==> config.mk <==
export PLATFORM = ihp-sg13g2
export DESIGN_NAME = match_event_logger
export DESIGN_NICKNAME = d
export VERILOG_FILES = /design/src/rtl/match_logger_pkg.sv /design/src/rtl/match_fifo.sv /design/src/rtl/match_event_logger.sv
export SDC_FILE = /design/constraint.sdc
export NUM_CORES = 1
export LEC_CHECK = 0
export ABC_AREA = 1
export BUFFER_PORTS_ARGS = -buffer_cell sg13g2_buf_2
export CAP_MARGIN = 20
export CORE_MARGIN = 22
export CORE_UTILIZATION = 40
export CTS_CLUSTER_SIZE = 4
export DETAILED_ROUTE_END_ITERATION = 10
export PLACE_DENSITY_LB_ADDON = 0.08
export RECOVER_POWER = 25
export SYNTH_ARGS = -nofsm -noshare
export SYNTH_HDL_FRONTEND = slang
export SYNTH_SLANG_ARGS = --single-unit
==> constraint.sdc <==
create_clock -name clk -period 4.3 [get_ports clk]
set_input_delay 0.43 -clock clk [delete_from_list [all_inputs] [get_ports clk]]
set_output_delay 0.43 -clock clk [all_outputs]
set_load 0.05 [all_outputs]
==> src/rtl/match_logger_pkg.sv <==
// Shared definitions for the match event logger: FSM state encoding,
// counter/timestamp width and the saturation limit for match_count.
package match_logger_pkg;

   typedef enum logic [1:0] {
      IDLE    = 2'd0,
      ARMED   = 2'd1,
      CAPTURE = 2'd2,
      DONE    = 2'd3
   } state_t;

   localparam int CNT_W = 16;
   localparam logic [CNT_W-1:0] CNT_SAT = 16'hFFFF;

   // Saturating increment used for the match counter.
   function automatic logic [CNT_W-1:0] sat_inc(input logic [CNT_W-1:0] v);
      return (v == CNT_SAT) ? v : v + 16'd1;
   endfunction

endpackage

==> src/rtl/match_fifo.sv <==
// Small capture FIFO. Head data is presented combinationally from storage;
// a push while full is accepted only when a pop happens in the same cycle.
// Pointers wrap naturally because DEPTH is a power of two.
module match_fifo #(
   parameter int W     = 16,
   parameter int DEPTH = 4
) (
   input  logic         clk,
   input  logic         rst,
   input  logic         push,
   input  logic         pop,
   input  logic [W-1:0] din,
   output logic         full,
   output logic         empty,
   output logic [W-1:0] dout
);
   localparam int AW = $clog2(DEPTH);
   localparam int CW = AW + 1;
   localparam logic [CW-1:0] DEPTH_C = CW'(DEPTH);

   logic [W-1:0]  mem_r [DEPTH];
   logic [AW-1:0] wr_ptr_r;
   logic [AW-1:0] rd_ptr_r;
   logic [CW-1:0] count_r;
   logic          push_ok_s;
   logic          pop_ok_s;

   assign full      = (count_r == DEPTH_C);
   assign empty     = (count_r == {CW{1'b0}});
   assign pop_ok_s  = pop && !empty;
   assign push_ok_s = push && (!full || pop_ok_s);
   // Zero while empty so the head output reads 0 after reset.
   assign dout      = empty ? {W{1'b0}} : mem_r[rd_ptr_r];

   // Storage write; contents are only meaningful while counted as occupied.
   always_ff @(posedge clk) begin
      if (push_ok_s) begin
         mem_r[wr_ptr_r] <= din;
      end
   end

   // Pointer and occupancy bookkeeping.
   always_ff @(posedge clk or posedge rst) begin
      if (rst) begin
         wr_ptr_r <= {AW{1'b0}};
         rd_ptr_r <= {AW{1'b0}};
         count_r  <= {CW{1'b0}};
      end else begin
         if (push_ok_s) begin
            wr_ptr_r <= wr_ptr_r + AW'(1);
         end
         if (pop_ok_s) begin
            rd_ptr_r <= rd_ptr_r + AW'(1);
         end
         case ({push_ok_s, pop_ok_s})
            2'b10:   count_r <= count_r + CW'(1);
            2'b01:   count_r <= count_r - CW'(1);
            default: count_r <= count_r;
         endcase
      end
   end

endmodule

==> src/rtl/match_event_logger.sv <==
// Match event logger: opens a capture window on arm, logs up to CAP_LEN
// pattern-detect matches (product values) into a FIFO, counts matches and
// flags dropped captures. Optional build macro MATCH_LOGGER_TIMESTAMP_EN adds
// a free-running 16-bit cycle counter stored with each entry (port out_ts).
module match_event_logger
   import match_logger_pkg::*;
#(
   parameter int DW      = 8,
   parameter int DEPTH   = 4,
   parameter int CAP_LEN = 8
) (
   input  logic              clk,
   input  logic              rst,
   input  logic              arm,
   input  logic [2*DW-1:0]   product,
   input  logic              match,
   output logic              out_valid,
   output logic [2*DW-1:0]   out_data,
   input  logic              out_ready,
   output logic [CNT_W-1:0]  match_count,
   output logic              overflow,
   output logic              busy
`ifdef MATCH_LOGGER_TIMESTAMP_EN
   ,
   output logic [CNT_W-1:0]  out_ts
`endif
);
   localparam int PW = 2 * DW;
`ifdef MATCH_LOGGER_TIMESTAMP_EN
   localparam int FW = PW + CNT_W;
`else
   localparam int FW = PW;
`endif
   localparam logic [7:0] CAP_LEN_C = 8'(CAP_LEN);

   state_t           state_r;
   logic [7:0]       cap_cnt_r;
   logic [CNT_W-1:0] match_count_r;
   logic             overflow_r;
   logic             window_s;
   logic             push_s;
   logic             pop_s;
   logic             full_s;
   logic             empty_s;
   logic [7:0]       cap_next_s;
   logic [FW-1:0]    fifo_din_s;
   logic [FW-1:0]    fifo_dout_s;

   assign window_s   = (state_r == ARMED) || (state_r == CAPTURE);
   assign push_s     = match && window_s;
   assign pop_s      = out_ready && !empty_s;
   assign cap_next_s = cap_cnt_r + 8'd1;

`ifdef MATCH_LOGGER_TIMESTAMP_EN
   logic [CNT_W-1:0] ts_r;

   // Free-running cycle counter sampled into each pushed entry.
   always_ff @(posedge clk or posedge rst) begin
      if (rst) begin
         ts_r <= {CNT_W{1'b0}};
      end else begin
         ts_r <= ts_r + 16'd1;
      end
   end

   assign fifo_din_s = {ts_r, product};
   assign out_ts     = fifo_dout_s[FW-1:PW];
`else
   assign fifo_din_s = product;
`endif

   assign out_data    = fifo_dout_s[PW-1:0];
   assign out_valid   = !empty_s;
   assign match_count = match_count_r;
   assign overflow    = overflow_r;
   assign busy        = (state_r != IDLE);

   match_fifo #(
      .W     (FW),
      .DEPTH (DEPTH)
   ) u_fifo (
      .clk   (clk),
      .rst   (rst),
      .push  (push_s),
      .pop   (pop_s),
      .din   (fifo_din_s),
      .full  (full_s),
      .empty (empty_s),
      .dout  (fifo_dout_s)
   );

   // Capture-window FSM with match counter, window length and sticky overflow.
   always_ff @(posedge clk or posedge rst) begin
      if (rst) begin
         state_r       <= IDLE;
         cap_cnt_r     <= 8'd0;
         match_count_r <= {CNT_W{1'b0}};
         overflow_r    <= 1'b0;
      end else begin
         if (push_s) begin
            match_count_r <= sat_inc(match_count_r);
         end
         // A dropped push still counts toward the window length below.
         if (push_s && full_s && !pop_s) begin
            overflow_r <= 1'b1;
         end
         case (state_r)
            IDLE: begin
               if (arm) begin
                  state_r   <= ARMED;
                  cap_cnt_r <= 8'd0;
               end
            end
            ARMED, CAPTURE: begin
               if (match) begin
                  cap_cnt_r <= cap_next_s;
                  state_r   <= (cap_next_s == CAP_LEN_C) ? DONE : CAPTURE;
               end
            end
            DONE: begin
               if (empty_s) begin
                  state_r <= IDLE;
               end
            end
            default: begin
               state_r <= IDLE;
            end
         endcase
      end
   end

endmodule

==> impl_metrics.py, run 1 <==
metrics = {
    "status": {
        "outcome": "complete, but fails checks",
        "violations": "max-fanout violations",
    },
    "drt": {
        "wl_per_cell_um": 21.53,
        "viasPerCell": 5.376,
        "drcViolationCount": 0,
        "drtPass1Iterations": 5,
        "routed_wl_um": 15400,
        "vias": 3844,
        "drt_iter0_drc": 177,
        "postRouteAntennaNets": 0,
    },
    "clocking": {
        "cts_max_level": 4,
        "cts_tree": "done",
        "ctsHoldBuffers": 0,
        "cts_buffer_depth": 2,
        "ctsResizeCount": 0,
        "clk_pin_slew_ns": 0.03,
        "insertion_delay_ns": 0.30,
        "numCtsBuffers": 17,
        "root_buffer": "buf_8",
        "cts.sinks": 98,
        "postCtsSetupBuffers": 0,
    },
    "sta": {
        "grt_setup_unrepaired": "false",
        "finalMaxSlewViolations": 0,
        "whs_ns": 0.2803,
        "finalCriticalPeriod_ns": 2.157,
        "hold_violations": 0,
        "fin_setup_tns_ns": 0,
        "worst_slew_pin_slew_ns": 0.3279,
        "fmax_ghz": 0.4636,
        "fin_skew_ns": 0.003588,
        "slew-limit-headroom_pct": 86.92,
        "drv_fanout": 1,
        "setup_viol": 0,
        "min_period_over_period_pct": 50.17,
    },
    "worst_setup_path": {
        "slowest_delay_ns": 0.24,
        "crit_path_frequent_cell": "buf_1",
        "critPathMaxFanout": 8,
        "crit_required_ns": 4.46,
        "crit_arrival_ns": 2.32,
        "slowest_stage": "nand2_1",
        "path_cells": "nor2_1 -> nor2_1 -> nand2_1 -> inv_1 -> nand2_1 -> inv_1 -> nand3_1 -> buf_1 -> buf_1 -> buf_1 -> o21ai_1",
        "startpoint_type": "flip-flop",
        "critPathCaptureType": "flip-flop",
        "worstSetupPathType": "flip-flop to flip-flop",
    },
    "synth": {
        "yosysMostFrequentCell": "dfrbpq_1",
        "synth.avg_cell_area_um2": 15.57,
        "yosysSeqAreaShare_pct": 55.25,
        "yosysTopAreaCellShare_pct": 55.25,
        "yosys_most_used_dff": "dfrbpq_1",
        "yosysUniqueCellTypes": 22,
        "synthTopCellsByArea": "dfrbpq_1, o21ai_1, nand2_1, nand3_1, a21oi_1",
        "ys.warnings.count": 1,
        "ys_ff_latch": 98,
        "synth_top_cell_by_area": "dfrbpq_1",
        "synth_area_um2": 8689,
        "synth_cells": 558,
        "ys_top_cells_by_count": "dfrbpq_1, nand2_1, o21ai_1",
    },
    "finish": {
        "multi_input_area_um2": 3259,
        "areaGrowthSynthToFinish_pct": 20.32,
        "regArea_um2": 4801,
        "drive_above_1_share_pct": 10.07,
        "fin_util_pct": 49.55,
        "final_nets": 724,
        "diodes": 0,
        "fillers": 1270,
    },
    "global_route": {
        "grt_start_max_net_pins": 17,
        "grt_pass1_vias": 3966,
        "antenna_found_initial": 0,
        "grt_pass1_wl_um": 24790,
        "groute.usage.overall_pct": 5.876,
        "grt-ovfl-total": 0,
    },
    "floorplan": {
        "io_pins": 56,
        "core_um2": 21100,
        "start_util_pct": 41.19,
        "die_w_um": 191.4,
        "dieArea_um2": 36630,
        "rows": 38,
        "chipHeight_um": 191.4,
        "taps": 0,
    },
    "power_and_ir_drop": {
        "irDropWorstVdd_v": 0.003895,
        "p_total_mw": 3.860,
        "p_leak_nw": 711.1,
        "power_density_nw_per_um2": 369.2,
    },
    "place": {
        "place_congestion": 0.5083,
        "dpl.hpwl_um": 11920,
        "io_buffer_count": 55,
    },
    "worst_hold_path": {
        "hold_class": "flip-flop to flip-flop",
    },
    "flow_run": {
        "cap_violations": 0,
    },
}
-- worst paths after layout --
| kind | start | endpoint | slack [ns] | cells after the start |
|---|---|---|---|---|
| worst max-delay path | state_r[1] | u_fifo.mem_r[0][10] | 2.14 | 11 |
| worst min-delay path | u_fifo.wr_ptr_r[0] | u_fifo.wr_ptr_r[0] | 0.28 | 1 |
| worst max register to register | state_r[1] | u_fifo.mem_r[0][10] | 2.14 | 11 |
| worst min register to register | u_fifo.wr_ptr_r[0] | u_fifo.wr_ptr_r[0] | 0.28 | 1 |
| max in group asynchronous | rst | cap_cnt_r[1] | 3.33 | 4 |
| min in group asynchronous | rst | match_count[13] | 0.44 | 2 |
-- cell usage in the layout (no fill, tap or decap) --
cell	Yosys	routed
buf_8	3	1
buf_2	0	49
xor2_1	5	5
nand4_1	5	5
inv_1	60	74
o21ai_1	90	90
a22oi_1	1	1
nand2b_1	32	32
nor2_1	18	18
xnor2_1	12	12
nand3_1	52	52
nor4_1	1	1
nand2_2	2	2
buf_1	27	46
a21oi_1	44	44
dfrbpq_1	98	98
a21o_1	1	1
buf_16	0	16
nor3_2	3	3
nor2_2	1	1
nor2b_1	4	4
tiehi	1	64
nand2_1	96	96
-- cell type report --
cell class | instances | share of cell area (%)
Tie cell | 64 | 4.443
Inverter | 60 | 3.124
Multi-Input combinational cell | 367 | 31.17
Timing Repair Buffer | 95 | 7.445
Clock buffer | 17 | 7.168
Clock inverter | 14 | 0.7289
Sequential cell | 98 | 45.92
-- per-stage QoR --
step / cells / worst slack [ns] / cell area, um^2
2_1_floorplan: 621 / 2.482 / 9146
3_3_place_gp: 684 / 2.217 / 9640
3_5_place_dp: 684 / 2.153 / 9640
4_1_cts: 715 / 2.135 / 10470
5_1_grt: 715 / 1.809 / 10450
6_report: 715 / 2.143 / 10450
-- worst max-delay path, delay by kind of cell, from the launching register on --
family          cells  cell delay [ns]
simple gates        5             0.93
flops               1             0.19
buf+inv             5             0.80
compound gates      1             0.11
-- where the power goes --
group | internal (mW) | total (mW) | switching [mW]
Combinational | 0.389 | 1.18 | 0.791
Sequential | 1.71 | 1.84 | 0.125
Clock | 0.567 | 0.845 | 0.278
Total | 2.67 | 3.86 | 1.19
-- layer usage --
| layer | vias to the layer above | wire (um) | global-route usage [%] |
|---|---|---|---|
| Metal1 | 2136 | - | - |
| Metal2 | 1681 | 8497 | 15.03 |
| Metal3 | 27 | 6701 | 9.149 |
| Metal4 | 0 | 196 | 0 |
| Metal5 | - | 0 | 0 |
-- cells by family after synthesis --
logic type,Yosys count,synth area share (%)
AO/OA/AOI/OAI,136,14.26
XOR/XNOR,17,2.840
buffers and inverters,92,7.162
flip-flops,98,55.25
other,1,0.08353
AND/OR/NAND/NOR,214,20.40
-- state kept, by name (all words and copies together), names as in the netlist --
name	cells
overflow	1
u_fifo.wr_ptr_r	2
u_fifo.mem_r	64
state_r	2
cap_cnt_r	8
match_count	16
u_fifo.count_r	3
u_fifo.rd_ptr_r	2
(Power assumes the default switching activity.)
==> run 2: changes to the inputs <==
==> constraint.sdc (replaced) <==
create_clock -name clk -period 1.9 [get_ports clk]
set_input_delay 0.19 -clock clk [delete_from_list [all_inputs] [get_ports clk]]
set_output_delay 0.19 -clock clk [all_outputs]
set_load 0.05 [all_outputs]
==> run 2 against run 1 <==
  * The flow still finishes with violations (max-fanout violations)
  * Count of clock-buffer cells in the layout is the same
  * Worst setup slack lost 2.0 ns
  * Power grew 130%
  * Clock power grew 130%
  * Critical path depth grew 1
  * Non-clock buffer count grew 15
  * Final area grew 1.2%
  * Fmax grew 24%
  * Utilization grew 0.62 points
  * Via count grew 0.18%
  * Sequential share of layout area shrank 0.57 points
==> impl_metrics.py, run 2 (synthesized netlist as in run 1, its figures left out) <==
metrics = {
    "clocking": {
        "numCtsBuffers": 17,
        "cts_max_level": 4,
        "root_buffer": "buf_8",
        "insertion_delay_ns": 0.30,
        "cts_buffer_depth": 2,
        "cts.sinks": 98,
        "clk_pin_slew_ns": 0.03,
        "cts_tree": "done",
        "ctsHoldBuffers": 0,
    },
    "sta": {
        "finalMaxSlewViolations": 0,
        "grt_setup_unrepaired": "false",
        "fin_skew_ns": 0.006263,
        "slew-limit-headroom_pct": 86.80,
        "drv_fanout": 1,
        "fin_setup_tns_ns": 0,
        "hold_violations": 0,
        "setup_viol": 0,
        "fmax_ghz": 0.5762,
        "worst_slew_pin_slew_ns": 0.3309,
        "min_period_over_period_pct": 91.34,
        "finalCriticalPeriod_ns": 1.735,
    },
    "power_and_ir_drop": {
        "p_total_mw": 8.755,
        "p_clk_share_pct": 21.9,
        "p_comb_share_pct": 30.8,
        "irDropWorstVdd_v": 0.006708,
        "power_density_nw_per_um2": 827.1,
        "p_leak_nw": 705.5,
        "swShare_pct": 30.73,
        "seqPwrFrac_pct": 47.3,
        "power.internal_mw": 6.063,
        "p_switching_mw": 2.691,
    },
    "worst_setup_path": {
        "slowest_delay_ns": 0.24,
        "crit_arrival_ns": 1.91,
        "critPathMaxFanout": 8,
        "crit_required_ns": 2.08,
        "critPathCaptureType": "flip-flop",
        "rr_startpoint": "match_count[0]",
        "worstSetupPathType": "flip-flop to flip-flop",
        "regToRegEndpoint": "match_count[0]",
        "path_cells": "nand2_2 -> nor3_2 -> nand4_1 -> nor3_2 -> nand4_1 -> buf_1 -> nor2_2 -> nand3_1 -> nand2_2 -> buf_2 -> nand3_1 -> nand2_1",
        "reg2reg_setup_slack_ns": 0.16,
        "startpoint_type": "flip-flop",
        "r2r_cells": 12,
        "slowest_stage": "dfrbpq_1",
    },
    "floorplan": {
        "die_w_um": 191.4,
        "start_util_pct": 41.19,
        "taps": 0,
        "rows": 38,
        "io_pins": 56,
        "chipHeight_um": 191.4,
        "core_um2": 21100,
        "dieArea_um2": 36630,
    },
    "drt": {
        "drtPass1Iterations": 4,
        "wl_per_cell_um": 20.73,
        "drt_iter0_drc": 158,
        "viasPerCell": 5.275,
        "drcViolationCount": 0,
        "routed_wl_um": 15130,
        "postRouteAntennaNets": 0,
        "vias": 3851,
    },
    "status": {
        "outcome": "complete, but fails checks",
        "violations": "max-fanout violations",
    },
    "finish": {
        "fin_util_pct": 50.17,
        "mostFrequentLayoutCell": "dfrbpq_1",
        "final_nets": 739,
        "areaGrowthSynthToFinish_pct": 21.82,
        "top_register": "u_fifo.mem_r",
        "layout_common_cells": "dfrbpq_1, nand2_1, o21ai_1, inv_1, tiehi",
        "final_cell_count_no_fill": 730,
        "diodes": 0,
        "largest_reg_flops": 64,
        "drive_above_1_share_pct": 11.10,
    },
    "worst_hold_path": {
        "hold_end": "u_fifo.mem_r[1][1]",
        "hold_class": "input pin to flip-flop",
        "holdPathStages": 3,
        "hp-start": "product[1]",
    },
    "global_route": {
        "groute.usage.overall_pct": 5.809,
        "grt_pass1_vias": 4045,
        "antenna_found_initial": 0,
        "grt-ovfl-total": 0,
        "grt_pass1_wl_um": 24720,
        "grt_start_max_net_pins": 17,
    },
    "place": {
        "io_buffer_count": 55,
        "placedCellCount": 695,
        "place_congestion": 0.5048,
        "dpl.hpwl_um": 11690,
    },
    "flow_run": {
        "cap_violations": 0,
    },
}
run 2: how the worst max path moves through the flow:
stage                         from  cells past startpoint              to
floorplan           match_count[0]                     11  match_count[4]
global placement    match_count[0]                     11  match_count[2]
detailed placement  match_count[0]                     11  match_count[0]
CTS                 match_count[0]                     11  match_count[0]
global route        match_count[0]                     12  match_count[4]
finish              match_count[0]                     12  match_count[0]
run 2: layer usage:
| metal | track usage, % | wire (um) | share of wire [%] |
|---|---|---|---|
| Metal5 | 0 | 0 | 0 |
| Metal2 | 14.15 | 8300 | 55 |
| Metal4 | 0 | 160 | 1.1 |
| Metal3 | 9.594 | 6672 | 44 |
run 2: cell type report:
cell class / count / area, um^2
tie: 64 / 464.5
clock buffer: 17 / 749.3
clock inverter: 14 / 76.20
timing repair buffer: 110 / 909.0
multi-input combinational: 367 / 3259
fill: 1266 / 10510
sequential: 98 / 4801
inverter: 60 / 326.6
run 2: power by group through the flow:
stage	Clock, mW	Sequential, mW	Combinational (mW)
floorplan	0	4.16	1.97
global placement	0	4.16	2.71
detailed placement	0	4.17	2.75
CTS	1.96	4.15	2.75
global route	2.03	4.21	3.03
finish	1.91	4.14	2.70
run 2: what timing repair did:
| item | CTS | global route |
|---|---|---|
| endpoints found under the setup margin | 0 | 11 |
| setup buffers | 0 | 4 |
| resized for setup | 0 | 0 |
run 2: metrics by stage:
step           area (um^2)  setup WS (ns)  hold slack, ns
2_1_floorplan         9146        0.08180          0.2602
3_3_place_gp          9743         0.2514          0.2715
3_5_place_dp          9743         0.1432          0.2787
4_1_cts              10570         0.1364          0.1211
5_1_grt              10590      0.0001412          0.1231
6_report             10590         0.1646          0.1288
run 2: critical path, delay by kind of cell (launching register included):
kind / cells / cell delay, ns
and+or+nand+nor: 10 / 1.12
buffers and inverters: 2 / 0.26
DFF: 1 / 0.24
==> run 3: changes to the inputs <==
--- a/config.mk
+++ b/config.mk
@@ -7,11 +7,11 @@
 export LEC_CHECK = 0
 export ABC_AREA = 1
 export BUFFER_PORTS_ARGS = -buffer_cell sg13g2_buf_2
-export CAP_MARGIN = 20
 export CORE_MARGIN = 22
 export CORE_UTILIZATION = 40
 export CTS_CLUSTER_SIZE = 4
 export DETAILED_ROUTE_END_ITERATION = 10
+export MAX_ROUTING_LAYER = Metal4
 export PLACE_DENSITY_LB_ADDON = 0.08
 export RECOVER_POWER = 25
 export SYNTH_ARGS = -nofsm -noshare
==> run 3 against run 2 <==
  * Critical path depth stayed put
  * Critical path type unchanged
  * Power is 0.10% lower
  * Combinational power hardly changed
  * Final cell count stayed put
  * Via count is 0.44% higher
  * Largest cell class unchanged
  * The run still ends with max-fanout violations unresolved
  * Global-route usage is 2.3 points higher
  * Wire length is 0.24% lower
==> impl_metrics.py, run 3 (synthesized netlist as in run 1, its figures left out) <==
metrics = {
    "worst_setup_path": {
        "startpoint_type": "flip-flop",
        "crit_arrival_ns": 1.91,
        "slowest_delay_ns": 0.24,
        "critPathMaxFanout": 8,
        "slowest_stage": "dfrbpq_1",
        "worstSetupPathType": "flip-flop to flip-flop",
        "critPathCaptureType": "flip-flop",
        "path_cells": "nand2_2 -> nor3_2 -> nand4_1 -> nor3_2 -> nand4_1 -> buf_1 -> nor2_2 -> nand3_1 -> nand2_2 -> buf_2 -> nand3_1 -> nand2_1",
        "r2r_cells": 12,
        "crit_required_ns": 2.08,
    },
    "floorplan": {
        "rows": 38,
        "taps": 0,
        "start_util_pct": 41.19,
        "io_pins": 56,
        "dieArea_um2": 36630,
        "chipHeight_um": 191.4,
        "core_um2": 21100,
        "die_w_um": 191.4,
    },
    "place": {
        "io_buffer_count": 55,
        "place_congestion": 0.6232,
        "dp_slack_ns": 0.1432,
        "dpl.hpwl_um": 11690,
        "placed_area_um2": 9743,
    },
    "sta": {
        "whs_ns": 0.1286,
        "hold_violations": 0,
        "worst_slew_pin_slew_ns": 0.3328,
        "finalCriticalPeriod_ns": 1.735,
        "drv_fanout": 1,
        "min_period_over_period_pct": 91.30,
        "fin_skew_ns": 0.006428,
        "fin_setup_tns_ns": 0,
        "worst_slack_ns": 0.1652,
        "slew-limit-headroom_pct": 86.73,
        "fmax_ghz": 0.5764,
        "setup_viol": 0,
        "finalMaxSlewViolations": 0,
    },
    "global_route": {
        "grt-ovfl-total": 0,
        "gr-usage-metal3_pct": 9.565,
        "grt_pass1_vias": 4084,
        "use_metal2_pct": 14.18,
        "grt_pass1_wl_um": 24780,
        "antenna_found_initial": 0,
        "gr-usage-metal4_pct": 0,
        "groute.usage.overall_pct": 8.065,
        "grt_start_max_net_pins": 17,
        "gr-max-usage-layer": "Metal2",
    },
    "finish": {
        "areaGrowthSynthToFinish_pct": 21.82,
        "final_cell_area_um2": 10590,
        "regArea_um2": 4801,
        "final_nets": 739,
        "top_register": "u_fifo.mem_r",
        "layout_common_cells": "dfrbpq_1, nand2_1, o21ai_1, inv_1, tiehi",
        "diodes": 0,
        "multi_input_area_um2": 3259,
        "mostFrequentLayoutCell": "dfrbpq_1",
        "fillers": 1266,
        "drive_above_1_share_pct": 11.10,
        "largest_reg_flops": 64,
        "fin_util_pct": 50.17,
    },
    "worst_hold_path": {
        "hold_class": "input pin to flip-flop",
        "holdPathStages": 3,
    },
    "drt": {
        "drcViolationCount": 0,
        "wl_per_cell_um": 20.68,
        "vias": 3868,
        "routed_wl_um": 15100,
        "viasPerCell": 5.299,
        "drt_iter0_drc": 151,
        "drtPass1Iterations": 4,
        "postRouteAntennaNets": 0,
    },
    "clocking": {
        "clk_pin_slew_ns": 0.03,
        "cts_tree": "done",
        "numCtsBuffers": 17,
        "cts.sinks": 98,
        "cts_max_level": 4,
        "root_buffer": "buf_8",
        "insertion_delay_ns": 0.30,
        "ctsHoldBuffers": 0,
        "cts_buffer_depth": 2,
    },
    "power_and_ir_drop": {
        "p_leak_nw": 705.5,
        "irDropWorstVdd_v": 0.006706,
        "power_density_nw_per_um2": 826.2,
    },
    "status": {
        "violations": "max-fanout violations",
        "outcome": "complete, but fails checks",
    },
    "flow_run": {
        "cap_violations": 0,
    },
}
run 3: layout make-up:
type                    instances  area share (%)
flip-flops and latches         98           45.35
multi-input cells             367           30.79
inverters                      60           3.085
repair buffers                110           8.588
clock inverters                14          0.7199
clock buffers                  17           7.079
tie cells                      64           4.388
run 3: power by group:
part / switching (mW) / total (mW) / internal [mW]
Combinational: 1.78 / 2.69 / 0.911
Clock: 0.631 / 1.91 / 1.28
Sequential: 0.271 / 4.14 / 3.87
run 3: metrics by stage:
step           cells  power (mW)
2_1_floorplan    621       6.126
3_3_place_gp     695       6.869
3_5_place_dp     695       6.919
4_1_cts          726       8.864
5_1_grt          730       9.266
6_report         730       8.746
run 3: repair_timing:
item | 4_1_cts | 5_1_grt
gates resized for setup | 0 | 0
endpoints found under the setup margin | 0 | 11
setup buffers | 0 | 4
run 3: final timing paths:
kind,endpoint,slack (ns),start
min in group asynchronous,match_count[13],0.19,rst
max in group asynchronous,overflow,1.24,rst
max,match_count[0],0.17,match_count[0]
max reg2reg,match_count[0],0.17,match_count[0]
min,u_fifo.mem_r[1][0],0.13,product[0]
min reg2reg,u_fifo.wr_ptr_r[0],0.28,u_fifo.wr_ptr_r[0]
run 3: critical path: cells and delay by family (launching register included):
| family | cells | cell delay [ns] |
|---|---|---|
| flops | 1 | 0.24 |
| buf+inv | 2 | 0.26 |
| simple gates | 10 | 1.12 |
run 3: layer usage:
metal / wire length, um / part of all wire [%] / up-vias
Metal1: - / - / 2170
Metal2: 8264 / 55 / 1668
Metal3: 6681 / 44 / 30
Metal4: 151 / 1.0 / 0
Metal5: 0 / 0 / -
